`src/rtl/candidate_buffer_pkg.sv`:
```
// rtl/candidate_buffer_pkg.sv - shared state type and helpers for the candidate delay buffer
package candidate_buffer_pkg;

   typedef enum logic [1:0] {
      EMPTY   = 2'd0,
      FILLING = 2'd1,
      PRIMED  = 2'd2
   } state_e;

   // A delay of 0 has no tap, and no tap exists beyond the last physical stage.
   function automatic int unsigned clamp_delay(input int unsigned sel, input int unsigned depth);
      if (sel == 0) return 1;
      if (sel > depth) return depth;
      return sel;
   endfunction

   function automatic int unsigned ch_lo(input int unsigned ch, input int unsigned width);
      return ch * width;
   endfunction

endpackage

```
`src/rtl/candidate_shift_chain.sv`:
```
// rtl/candidate_shift_chain.sv - one channel of qualified shift stages with a selectable tap
module candidate_shift_chain #(
   parameter int DATAWIDTH = 8,
   parameter int DEPTH     = 10,
   parameter int SELW      = $clog2(DEPTH + 1)
) (
   input  logic                 clock,
   input  logic                 reset,
   input  logic                 shift,
   input  logic                 clear,
   input  logic [DATAWIDTH-1:0] din,
   input  logic [SELW-1:0]      tap_sel,
   output logic [DATAWIDTH-1:0] dout
);

   logic [DATAWIDTH-1:0] stage_q [DEPTH];

   always_ff @(posedge clock or negedge reset) begin
      if (!reset) begin
         for (int i = 0; i < DEPTH; i++) stage_q[i] <= '0;
      end else if (clear) begin
         for (int i = 0; i < DEPTH; i++) stage_q[i] <= '0;
      end else if (shift) begin
         stage_q[0] <= din;
         for (int i = 1; i < DEPTH; i++) stage_q[i] <= stage_q[i-1];
      end
   end

   // tap_sel counts beats of delay, so stage index is tap_sel-1.
   always_comb begin
      dout = '0;
      for (int i = 0; i < DEPTH; i++) begin
         if (tap_sel == SELW'(i + 1)) dout = stage_q[i];
      end
   end

endmodule

```
`src/rtl/candidate_delay_buffer.sv`:
```
// rtl/candidate_delay_buffer.sv - multi-channel equal-delay candidate line with fill tracking and flush
module candidate_delay_buffer
   import candidate_buffer_pkg::*;
#(
   parameter  int DATAWIDTH = 8,
   parameter  int NUM_CH    = 9,
   parameter  int DEPTH     = 10,
   localparam int CNTW      = $clog2(DEPTH + 1)
) (
   input  logic                        clock,
   input  logic                        reset,
   input  logic                        in_valid,
   input  logic                        flush,
   input  logic [CNTW-1:0]             delay_sel,
   input  logic [NUM_CH*DATAWIDTH-1:0] in_data,
   output logic [NUM_CH*DATAWIDTH-1:0] out_data,
   output logic                        out_valid,
   output logic [CNTW-1:0]             fill_level,
   output logic [CNTW-1:0]             cfg_delay
);

   state_e          state_q, state_d;
   logic [CNTW-1:0] fill_q, fill_d;
   logic [CNTW-1:0] cfg_q, cfg_d;
   logic            accept;

   // Flush wins over a coincident beat, which is then neither stored nor counted.
   assign accept = in_valid & ~flush;

   always_ff @(posedge clock or negedge reset) begin
      if (!reset) begin
         state_q <= EMPTY;
         fill_q  <= '0;
         cfg_q   <= CNTW'(DEPTH);
      end else begin
         state_q <= state_d;
         fill_q  <= fill_d;
         cfg_q   <= cfg_d;
      end
   end

   always_comb begin
      state_d = state_q;
      fill_d  = fill_q;
      cfg_d   = cfg_q;
      if (flush) begin
         state_d = EMPTY;
         fill_d  = '0;
         cfg_d   = CNTW'(clamp_delay(32'(delay_sel), DEPTH));
      end else if (accept) begin
         if (fill_q != CNTW'(DEPTH)) fill_d = fill_q + CNTW'(1);
         case (state_q)
            EMPTY:   state_d = (cfg_q == CNTW'(1)) ? PRIMED : FILLING;
            FILLING: if (fill_q + CNTW'(1) == cfg_q) state_d = PRIMED;
            default: state_d = state_q;
         endcase
      end
   end

   assign out_valid  = (state_q == PRIMED);
   assign fill_level = fill_q;
   assign cfg_delay  = cfg_q;

   for (genvar c = 0; c < NUM_CH; c++) begin : g_ch
      localparam int unsigned LO = ch_lo(c, DATAWIDTH);

      candidate_shift_chain #(
         .DATAWIDTH (DATAWIDTH),
         .DEPTH     (DEPTH),
         .SELW      (CNTW)
      ) u_chain (
         .clock   (clock),
         .reset   (reset),
         .shift   (accept),
         .clear   (flush),
         .din     (in_data[LO +: DATAWIDTH]),
         .tap_sel (cfg_q),
         .dout    (out_data[LO +: DATAWIDTH])
      );
   end

endmodule

```
`config.mk`:
```
export PLATFORM = asap7
export DESIGN_NAME = candidate_delay_buffer
export DESIGN_NICKNAME = d
export VERILOG_FILES = /design/src/rtl/candidate_buffer_pkg.sv /design/src/rtl/candidate_shift_chain.sv /design/src/rtl/candidate_delay_buffer.sv
export SDC_FILE = /design/constraint.sdc
export NUM_CORES = 1
export LEC_CHECK = 0
export BUFFER_PORTS_ARGS = -buffer_cell BUFx2_ASAP7_75t_R
export CAP_MARGIN = 5
export CORE_UTILIZATION = 35
export CORNER = BC
export CTS_CLUSTER_SIZE = 30
export DETAILED_ROUTE_END_ITERATION = 16
export GPL_ROUTABILITY_DRIVEN = 0
export PLACE_DENSITY = 0.49
export SYNTH_ARGS = -nofsm -noshare
export SYNTH_HDL_FRONTEND = slang
export SYNTH_SLANG_ARGS = --single-unit
```
`constraint.sdc`:
```
# times in ps, capacitances in fF
create_clock -name clock -period 460 [get_ports clock]
set_input_delay 23 -clock clock [delete_from_list [all_inputs] [get_ports clock]]
set_output_delay 23 -clock clock [all_outputs]
set_load 1 [all_outputs]
```
After elaboration in Yosys (flattened, before gate mapping)
Cells that the tools add are included.
{"block": "totals", "ff_bits": 730, "elab_cells": 244, "output_inout_bits": 81, "input_bits": 80}
{"block": "op_classes", "addsub": 1, "n_reduce_logical": 7, "n_eq_ne": 15, "mux": 125, "n_lt_le_gt_ge": 1, "bitwise": 2}
{"op": "$mux 80", "count": 18}
{"op": "$mux 8", "count": 90}
{"op": "$mux 4", "count": 6}
{"op": "$eq 4x3->1 const B", "count": 4}
{"op": "$eq 4x4->1 const B", "count": 3}
{"op": "$eq 4x2->1 const B", "count": 2}
{"op": "$mux 2", "count": 4}
{"op": "$mux 1", "count": 6}
{"op": "$add 4x1->4 const B", "count": 1}
{"op": "$eq 4x1->1 const B", "count": 1}
{"op": "$eq 4x4->1", "count": 1}
{"op": "$gt 4x4->1 const B", "count": 1}
{"op": "$logic_not 4->1", "count": 1}
{"op": "$ne 4x4->1 const B", "count": 1}
{"op": "$pmux 2 s2", "count": 1}
{"op": "$reduce_bool 2->1", "count": 2}
{"op": "$ne 3x3->1 const B", "count": 1}
{"op": "$reduce_and 3->1", "count": 1}
{"op": "$reduce_bool 3->1", "count": 1}
{"op": "$eq 2x1->1 const B", "count": 1}
{"op": "$eq 2x2->1 const B", "count": 1}
{"op": "$logic_not 2->1", "count": 1}
{"op": "$reduce_and 2->1", "count": 1}
{"op": "$and 1x1->1", "count": 1}
{"op": "$not 1->1", "count": 1}

Logic depth before layout (Yosys ltp)
Gate-level depths: netlist of run 1.
{"block": "logic_depth", "word_depth": 11, "ltp_mapped": 8, "ltp_nobuf": 5}

Cells and area by module
From an unflattened synthesis of run 1, not the netlist that was laid out.
{"block": "hier_totals", "cells_unflattened": 4243, "area_unflattened_um2": 598.786}
{"mod": "candidate_shift_chain", "instances": 9, "area_per_inst_um2": 65.537, "cells_per_inst": 464, "seq_area_each_um2": 30.326}
{"mod": "candidate_delay_buffer", "instances": 1, "area_per_inst_um2": 8.952, "cells_per_inst": 67, "seq_area_each_um2": 3.791}

Worst setup path before layout of run 1
Ideal clock, no wire load.
{"block": "synth_timing", "kind": "reg2out", "start": "register cfg_q[0] (netlist: cfg_delay[0])", "end": "output out_data[16]", "required_time_ps": 437.0, "slack_ps": 250.1, "t_arrival_ps": 186.9, "stages_incl_launch_ff": 9, "path_buffers": 3, "path_cell_list": "DFFASRHQNx1 BUFx6f NAND2x2 OR3x1 BUFx4f BUFx4f OA22x2 OA211x2 NAND3x2"}
{"block": "synth_between", "elab_chain_cells": 11, "word_cells_on_any_way": 20, "classes_between": "10 x eq/ne; 10 x mux"}
{"item": "start, declared", "line": "candidate_delay_buffer.sv:24", "source": "logic [CNTW-1:0] cfg_q, cfg_d;"}
{"item": "start signal, assigned", "line": "candidate_delay_buffer.sv:34", "source": "cfg_q <= CNTW'(DEPTH);"}
{"item": "start signal, assigned", "line": "candidate_delay_buffer.sv:38", "source": "cfg_q <= cfg_d;"}
{"item": "$eq 4x1->1", "line": "candidate_shift_chain.sv:33", "source": "if (tap_sel == SELW'(i + 1)) dout = stage_q[i];"}
{"item": "$mux 8 (9 in a row)", "line": "candidate_shift_chain.sv:33"}
{"item": "$mux 8 (*)", "line": "candidate_shift_chain.sv:33"}
{"item": "end, declared", "line": "candidate_delay_buffer.sv:16", "source": "output logic [NUM_CH*DATAWIDTH-1:0] out_data,"}
Every way passes the cells marked *; elsewhere a longest branch is shown, timed or not.

Final worst setup path of run 1
{"block": "layout_timing", "start": "register cfg_q[0] (netlist: cfg_delay[0])", "end": "output out_data[44]"}
The elaborated chain is that of the path after synthesis.

==> results.toml, run 1 <==
[timing]
whs_ps = 8.98
setup_violations = 0
fmax_mhz = 2370
worst_clock_skew_ps = 8.78
period_share = 0.916
tns_ps = 0
hold_viol = 0
drv_slew = 0
worst_pin_slew_ps = 308
rsz0062_at_grt = "no"
slew-limit-headroom = 0.0386
finalCriticalPeriod_ps = 421

[critical_path]
path_cells = "NAND2x2 -> OR3x4 -> BUFx6f -> OAI22x1 -> OR3x1 -> OR3x1 -> BUFx2"
crit_required_ps = 437
path_class = "reg -> out"
crit_top_cell = "OR3x1"
start_kind = "flop"
cp_top_family = "simple AND/OR/NAND/NOR gates"
setup.worst_path.end_class = "output port"
arrival_ps = 398
crit_fanout = 39
critPathSlowestCell = "DFFASRHQNx1"
cp_num_buf_inv = 2
reg2reg_slack_ps = 228
slowest_delay_ps = 74

[yosys]
yosysWarningCount = 1
yosysTopAreaCell = "DFFASRHQNx1"
synth_area_leaders = "DFFASRHQNx1 52%, OA211x2 16%, NAND2x1 12%, OAI22x1 8.3%, BUFx2 3.4%"
async_reset_ff_frac = 1.00
synth-seq-cells = 730
synth_cells = 3414
yosysTopAreaCellShare = 0.515
synth-seq-area-share = 0.515
synth_ff_type = "DFFASRHQNx1"
postSynthAreaPerCell_um2 = 0.157
synth_area_um2 = 537
synth.distinct_cells = 33

[clock_network]
insertion_delay_ps = 79
cts_buffer_depth = 3
cts_tree = "built"
root_buffer = "BUFx8"
h-tree-depth = 2
clock_sinks = 730
clkTransAtPathRegs_ps = 18
cts-buffers-inserted = 43
cts_setup_buffers = 0

[power]
peakVddDrop_mv = 3.20
pwr-share-comb = 0.195
p_leak_uw = 0.291
power.switching_uw = 1570
p_int_uw = 3260
swShare = 0.325
sequentialPowerShare = 0.404
p_per_area_mw_per_mm2 = 7790
power.share.clock = 0.401

[finish]
layout_common_cells = "730 x DFFASRHQNx1, 730 x TIEHIx1, 726 x OA211x2"
final_util = 0.409
num-fill-cells = 7562
drive_above_1_share = 0.331
area_delta_synth_final_pct = 15.6
diodes = 0
regArea_um2 = 277
nets = 4560
multi_input_area_um2 = 218
final_area_um2 = 621

[grt]
grt_pass1_vias = 33900
grt_max_degree = 108
overflow = 0
grtUsageTotal = 0.0911
grt_pass1_wl_mm = 19.8

[floorplanning]
die_x_um = 41.2
core_mm2 = 0.00152
die-area_mm2 = 0.00170
die-height_um = 41.2
initial_utilization = 0.353
rows = 144
io-pin-count = 161

[routing]
via_per_inst = 7.75
drt_wl_total_mm = 13.2
drtAntennaViolNets = 0
dr.pass1.iters = 4
vias = 37700
drc_errors = 0
first_iter_violations = 1289
wire_per_inst_um = 2.70

[placed_design]
portBuffers = 160
dpl_cell_area_um2 = 579
hpwlAfterDp_mm = 7.87

[run_status]
status = "finished, final reports clean"

[min_path]
hold_class = "in -> reg"

[flow_run]
maxCapViolCount = 0
-- flip-flops by register name, indices dropped and copies added, names as in the netlist --
signal                cells
fill_level                4
cfg_delay                 4
g_ch.u_chain.stage_q    720
state_q                   2
-- final cells by class --
type / instances / share of cell area
clock buffer: 66 / 0.0276
multi-input combinational: 1983 / 0.351
inverter: 375 / 0.0267
sequential: 730 / 0.446
tie: 730 / 0.0514
tap: 361 / 0.0170
timing repair buffer: 617 / 0.0796
clock inverter: 10 / 0.00129
-- Yosys cell counts (all sizes together) (4+ instances only) --
library cell,number
DFFASRHQN,730
NAND2,726
OA211,726
INV,375
BUF,325
OAI22,307
OR3,131
OA22,24
OA222,16
OR4,9
NAND3,7
AO21,6
NOR2,5
AND3,4
OAI21,4
-- tightest hold or removal path: cells and delay by family --
kind            cells  cell delay [ps]
compound gates      1               20
buf+inv             5               59
-- stage by stage --
step / std cells / worst slack, ps / total power (uW)
after floorplan: 4143 / 250 / 2650
after global placement: 4462 / 136 / 2860
after detailed placement: 4462 / 134 / 2860
after CTS: 4872 / 41.5 / 4870
after global routing: 4872 / 20.0 / 4990
final: 4872 / 38.7 / 4840
-- worst paths after layout --
check	cells past startpoint	startpoint	endpoint
setup / recovery	7	cfg_delay[0]$_DFFE_PN0P_	out_data[44]
hold / removal	6	in_data[3]	g_ch[0].u_chain.stage_q[75]$_DFFE_PN0P_
setup reg to reg	5	cfg_delay[1]$_DFFE_PN1P_	state_q[1]$_DFFE_PN0P_
hold reg to reg	1	state_q[1]$_DFFE_PN0P_	state_q[0]$_DFFE_PN0P_
max in group asynchronous	7	reset	g_ch[8].u_chain.stage_q[79]$_DFFE_PN0P_
min in group asynchronous	5	reset	g_ch[6].u_chain.stage_q[1]$_DFFE_PN0P_
-- kinds of logic after synthesis --
| group | Yosys count | share of synthesized area |
|---|---|---|
| adder cells (fa/ha/maj) | 1 | 0.000244 |
| flip-flops | 730 | 0.515 |
| XOR/XNOR | 5 | 0.00149 |
| buffers and inverters | 700 | 0.0796 |
| other | 1 | 0.0000814 |
| AND/OR/NAND/NOR | 888 | 0.148 |
| AO/OA/AOI/OAI | 1089 | 0.256 |
-- power groups by stage --
| stage | Clock [uW] | Combinational, uW | Sequential, uW |
|---|---|---|---|
| 6_report | 1940 | 942 | 1960 |
| 5_1_grt | 2030 | 995 | 1970 |
| 4_1_cts | 1970 | 937 | 1960 |
| 3_5_place_dp | 0 | 870 | 1990 |
| 3_3_place_gp | 0 | 867 | 2000 |
| 2_1_floorplan | 0 | 684 | 1960 |
-- routing by layer --
layer | vias up | global-route usage | share of wire | wire, um
M7 | - | 0 | 0 | 0
M6 | 0 | 0 | 0.000076 | 1
M5 | 2 | 0.0104 | 0.014 | 183
M4 | 153 | 0.0157 | 0.063 | 824
M3 | 1539 | 0.186 | 0.49 | 6480
M2 | 22700 | 0.232 | 0.43 | 5660
M1 | 13300 | - | - | -
-- repair_timing --
item,in CTS,in global routing
gates resized for setup,0,0
endpoints found under the hold margin,278,0
hold buffers,334,0
No activity file was read; power rests on OpenSTA's default activity.
==> run 2: changes to the inputs <==
--- a/config.mk
+++ b/config.mk
@@ -13,6 +13,7 @@
 export DETAILED_ROUTE_END_ITERATION = 16
 export GPL_ROUTABILITY_DRIVEN = 0
 export PLACE_DENSITY = 0.49
+export RECOVER_POWER = 25
 export SYNTH_ARGS = -nofsm -noshare
 export SYNTH_HDL_FRONTEND = slang
 export SYNTH_SLANG_ARGS = --single-unit
==> constraint.sdc (replaced) <==
# times in ps, capacitances in fF
create_clock -name clock -period 430 [get_ports clock]
set_input_delay 21.5 -clock clock [delete_from_list [all_inputs] [get_ports clock]]
set_output_delay 21.5 -clock clock [all_outputs]
set_load 1 [all_outputs]
==> run 2 against run 1 <==
Against the previous run:
- the run now ends with max-capacitance violations, max-slew violations unresolved
- sequential share of layout area shrank 0.068 points
- first-iteration DRC count rose by 2.9%
- critical path depth shrank 1
- utilization up 0.062 points
- register-to-register slack lost 29 ps
- cell area increased by 0.15%
- die area is the same
- largest cell class unchanged
==> results.toml, run 2 (synthesis gave the netlist of run 1 again) <==
[floorplanning]
die_x_um = 41.2
rows = 144
die-area_mm2 = 0.00170
die-height_um = 41.2
initial_utilization = 0.353
core_mm2 = 0.00152
io-pin-count = 161

[grt]
grt_pass1_vias = 33700
grt_max_degree = 114
grtUsageTotal = 0.0912
grt_pass1_wl_mm = 19.9
overflow = 0

[routing]
wl_m2_mm = 5.72
routed-wl-m4_um = 808
wire_per_inst_um = 2.71
vias = 38100
drt_wl_total_mm = 13.3
first_iter_violations = 1326
drtAntennaViolNets = 0
via_per_inst = 7.78
dr.pass1.iters = 6
dr_wl_m3_mm = 6.51
drc_errors = 0

[clock_network]
insertion_delay_ps = 80
cts_resized = 0
h-tree-depth = 2
clkTransAtPathRegs_ps = 14
cts_buffer_depth = 3
clock_sinks = 730
cts-buffers-inserted = 43
cts_tree = "built"
root_buffer = "BUFx8"

[finish]
nets = 4588
drive_above_1_share = 0.335
area_delta_synth_final_pct = 15.8
final_util = 0.409
fin_cells = 4896
num-fill-cells = 7665
layout_common_cells = "730 x DFFASRHQNx1, 730 x TIEHIx1, 726 x OA211x2"
largest-register = "g_ch.u_chain.stage_q"
final_area_um2 = 622
diodes = 0
largest_register_ffs = 720

[critical_path]
critPathSlowestCell = "DFFASRHQNx1"
crit_required_ps = 409
setup.worst_path.end_class = "output port"
slowest_delay_ps = 74
arrival_ps = 390
cp_top_family = "simple AND/OR/NAND/NOR gates"
cp_num_buf_inv = 2
start_kind = "flop"
crit_top_cell = "OR3x1"
crit_fanout = 30
path_class = "reg -> out"
reg2reg_slack_ps = 199
path_cells = "OR3x4 -> BUFx6f -> OAI22x1 -> OR3x1 -> OR3x1 -> BUFx2"

[timing]
worst_clock_skew_ps = 8.47
slew-limit-headroom = -0.339
fmax_mhz = 2430
finalCriticalPeriod_ps = 412
tns_ps = 0
whs_ps = 10.6
hold_viol = 0
setup_violations = 0
worst_pin_slew_ps = 428
period_share = 0.958
drv_slew = 399
rsz0062_at_grt = "no"

[power]
peakVddDrop_mv = 3.15
power.switching_uw = 1690
swShare = 0.331
p_per_area_mw_per_mm2 = 8230
pwr-share-comb = 0.197
power.share.clock = 0.394
sequentialPowerShare = 0.409
p_int_uw = 3420
p_leak_uw = 0.292

[placed_design]
dp_cells = 4465
hpwlAfterDp_mm = 8.01
dpl_cell_area_um2 = 579
portBuffers = 160

[flow_run]
maxCapViolCount = 3

[min_path]
hold_class = "in -> reg"

[run_status]
violations = "max-capacitance violations, max-slew violations"
status = "finished, violations left"
## run 2: cell type report
type | count | area (um2) | area share
Inverter | 375 | 16.6 | 0.0267
Clock inverter | 14 | 1.43 | 0.00230
Tap cell | 361 | 10.5 | 0.0169
Multi-Input combinational cell | 1983 | 218 | 0.350
Clock buffer | 58 | 15.9 | 0.0255
Sequential cell | 730 | 277 | 0.445
Tie cell | 730 | 31.9 | 0.0513
Timing Repair Buffer | 645 | 51.0 | 0.0820
## run 2: through the flow
step	setup slack [ps]	total power, uW
floorplan	222	2830
global placement	106	3060
detailed placement	105	3060
CTS	11.9	5150
global route	0.270	5290
finish	18.1	5120
## run 2: metal layers
metal | track usage | vias up | part of all wire
M5 | 0.0123 | 0 | 0.016
M6 | 0 | 0 | 0
M1 | - | 13400 | -
M7 | 0 | - | 0
M2 | 0.234 | 22900 | 0.43
M3 | 0.184 | 1586 | 0.49
M4 | 0.0154 | 165 | 0.061
## run 2: worst reg2reg max path, stage delays in order, from the launching register on
cell,delay [ps]
DFFASRHQNx1,74
NAND2x2,24
OR3x2,63
NOR2x1,19
OR3x1,26
AOI21x1,10
## run 2: path summary, 6_finish.rpt
check / to / cells past startpoint / from
min in group asynchronous: g_ch[3].u_chain.stage_q[1]$_DFFE_PN0P_ / 5 / reset
hold reg to reg: state_q[0]$_DFFE_PN0P_ / 1 / state_q[1]$_DFFE_PN0P_
setup / recovery: out_data[40] / 6 / cfg_delay[1]$_DFFE_PN1P_
max in group asynchronous: cfg_delay[3]$_DFFE_PN1P_ / 6 / reset
hold / removal: g_ch[6].u_chain.stage_q[76]$_DFFE_PN0P_ / 6 / in_data[52]
setup reg to reg: state_q[0]$_DFFE_PN0P_ / 5 / cfg_delay[1]$_DFFE_PN1P_
## run 2: power by group through the flow
| stage | Sequential (uW) | Combinational (uW) | Clock [uW] |
|---|---|---|---|
| 2_1_floorplan | 2100 | 732 | 0 |
| 3_3_place_gp | 2130 | 924 | 0 |
| 3_5_place_dp | 2130 | 927 | 0 |
| 4_1_cts | 2090 | 1000 | 2050 |
| 5_1_grt | 2100 | 1060 | 2120 |
| 6_report | 2090 | 1010 | 2010 |
## run 2: timing repair
item                                    in CTS  in global routing
hold buffers                               355                  0
setup buffers                                0                  4
endpoints found under the hold margin      427                  0
endpoints found under the setup margin       0                  1
==> run 3: changes to the inputs <==
--- a/config.mk
+++ b/config.mk
@@ -14,6 +14,7 @@
 export GPL_ROUTABILITY_DRIVEN = 0
 export PLACE_DENSITY = 0.49
 export RECOVER_POWER = 25
+export REMOVE_ABC_BUFFERS = 1
 export SYNTH_ARGS = -nofsm -noshare
 export SYNTH_HDL_FRONTEND = slang
 export SYNTH_SLANG_ARGS = --single-unit
==> run 3 against run 2 <==
Against the previous run:
- sequential share of layout area increased by 0.12 points
- final cell count decreased by 0.61%
- worst setup slack improved by 15 ps
- hold slack got worse by 2.2 ps
- critical path depth increased by 1
- first-iteration DRC count increased by 3.9%
- register-to-register slack got worse by 12 ps
- the flow finishes with violations (max-slew violations)
- global-route usage about the same
- routed wire length about the same
- sequential cell count unchanged
- cell area decreased by 0.27%
- clock power increased by 4%
==> results.toml, run 3 (synthesis gave the netlist of run 1 again) <==
[run_status]
status = "finished, violations left"
violations = "max-slew violations"

[routing]
wire_per_inst_um = 2.72
dr.pass1.iters = 5
vias = 38000
via_per_inst = 7.82
drtAntennaViolNets = 0
routed-wl-m4_um = 910
drc_errors = 0
top_layer = "M5"
first_iter_violations = 1378
wl_m2_mm = 5.83
drt_wl_total_mm = 13.3
dr_wl_m3_mm = 6.33

[timing]
drv_slew = 14
setup_violations = 0
hold_viol = 0
fin_ws_ps = 33.3
finalCriticalPeriod_ps = 397
slew-limit-headroom = -0.0420
period_share = 0.923
worst_pin_slew_ps = 333
whs_ps = 8.33
fmax_mhz = 2520
rsz0062_at_grt = "no"
worst_clock_skew_ps = 9.07

[floorplanning]
io-pin-count = 161
initial_utilization = 0.353
rows = 144
die-height_um = 41.2
core_mm2 = 0.00152
die-area_mm2 = 0.00170
die_x_um = 41.2

[critical_path]
crit_top_cell = "BUFx6f"
cp_num_buf_inv = 4
crit_required_ps = 409
arrival_ps = 375
path_class = "reg -> out"
cp_top_family = "simple AND/OR/NAND/NOR gates"
start_kind = "flop"
setup.worst_path.end_class = "output port"
slowest_delay_ps = 74
crit_fanout = 19
critPathSlowestCell = "DFFASRHQNx1"
path_cells = "OR4x2 -> BUFx6f -> BUFx6f -> OA22x2 -> AND4x1 -> INVx1 -> BUFx2"

[finish]
nets = 4555
drive_above_1_share = 0.330
diodes = 0
largest_register_ffs = 720
largest-register = "g_ch.u_chain.stage_q"
area_delta_synth_final_pct = 15.5
num-fill-cells = 7634
layout_common_cells = "730 x DFFASRHQNx1, 730 x TIEHIx1, 726 x OA211x2"
final_util = 0.408
fin_cells = 4866

[clock_network]
h-tree-depth = 2
cts-buffers-inserted = 43
cts_buffer_depth = 3
cts_tree = "built"
insertion_delay_ps = 80
clkTransAtPathRegs_ps = 17
root_buffer = "BUFx8"
clock_sinks = 730

[placed_design]
hpwlAfterDp_mm = 7.79
pre_cts_ws_ps = 112
dp_cells = 4454
portBuffers = 160

[power]
p_leak_uw = 0.290
report.power.total_uw = 5170
power.switching_uw = 1680
sequentialPowerShare = 0.404
pwr-share-comb = 0.192
swShare = 0.324
p_per_area_mw_per_mm2 = 8340
power.share.clock = 0.403
peakVddDrop_mv = 3.62
p_int_uw = 3500

[grt]
grt_max_degree = 89
grtUsageTotal = 0.0916
grt_pass1_wl_mm = 19.8
overflow = 0
grt_pass1_vias = 33300

[min_path]
hold_class = "in -> reg"

[flow_run]
maxCapViolCount = 0
==> run 3: cell count changes in the layout (fill, tap and decap cells not counted), sizes merged <==
cell	before	now
BUF	703	681
INV	388	381
CKINVDC	1	0
==> run 3: through the flow <==
stage / TNS [ps] / area, um2
after floorplan: -729345 / 543
after global placement: 0 / 578
after detailed placement: 0 / 578
after CTS: 0 / 621
after global routing: 0 / 620
final: 0 / 620
==> run 3: repair_timing <==
action / CTS / global route
endpoints found under the hold margin: 170 / 0
setup buffers: 0 / 2
endpoints found under the setup margin: 0 / 1
hold buffers: 335 / 0
==> run 3: path summary, 6_finish.rpt <==
check	start	end	slack [ps]	cells past startpoint
max in group asynchronous	reset	cfg_delay[3]$_DFFE_PN1P_	205	7
hold reg to reg	state_q[1]$_DFFE_PN0P_	state_q[0]$_DFFE_PN0P_	44	1
setup / recovery	cfg_delay[0]$_DFFE_PN0P_	out_data[12]	33	7
min in group asynchronous	reset	cfg_delay[1]$_DFFE_PN1P_	31	6
setup reg to reg	cfg_delay[1]$_DFFE_PN1P_	state_q[1]$_DFFE_PN0P_	187	6
hold / removal	in_data[8]	g_ch[1].u_chain.stage_q[72]$_DFFE_PN0P_	8	6
==> run 3: power groups by stage <==
stage          Combinational, uW  Sequential, uW  Clock [uW]
2_1_floorplan               1300            2100           0
3_3_place_gp                 920            2130           0
3_5_place_dp                 923            2130           0
4_1_cts                      995            2090        2120
5_1_grt                     1050            2100        2190
6_report                     995            2090        2090
==> run 3: tightest hold or removal path, delay by kind of cell <==
kind	cells	cell delay, ps
buffers and inverters	5	59
AO/OA/AOI/OAI	1	20
==> run 3: area by class of cell <==
cell class | instances | area, um2 | area share
clock buffers | 69 | 17.5 | 0.0283
clock inverters | 6 | 0.510 | 0.000823
inverters | 375 | 16.6 | 0.0267
multi-input cells | 1983 | 218 | 0.351
flip-flops and latches | 730 | 277 | 0.446
well taps | 361 | 10.5 | 0.0170
tie cells | 730 | 31.9 | 0.0515
repair buffers | 612 | 48.5 | 0.0782
==> run 3: per-layer routing <==
layer  up-vias  GRT usage
M1       13300          -
M2       22800      0.243
M3        1785      0.179
M4         166     0.0155
M5           0     0.0109
M6           0          0
M7           -          0
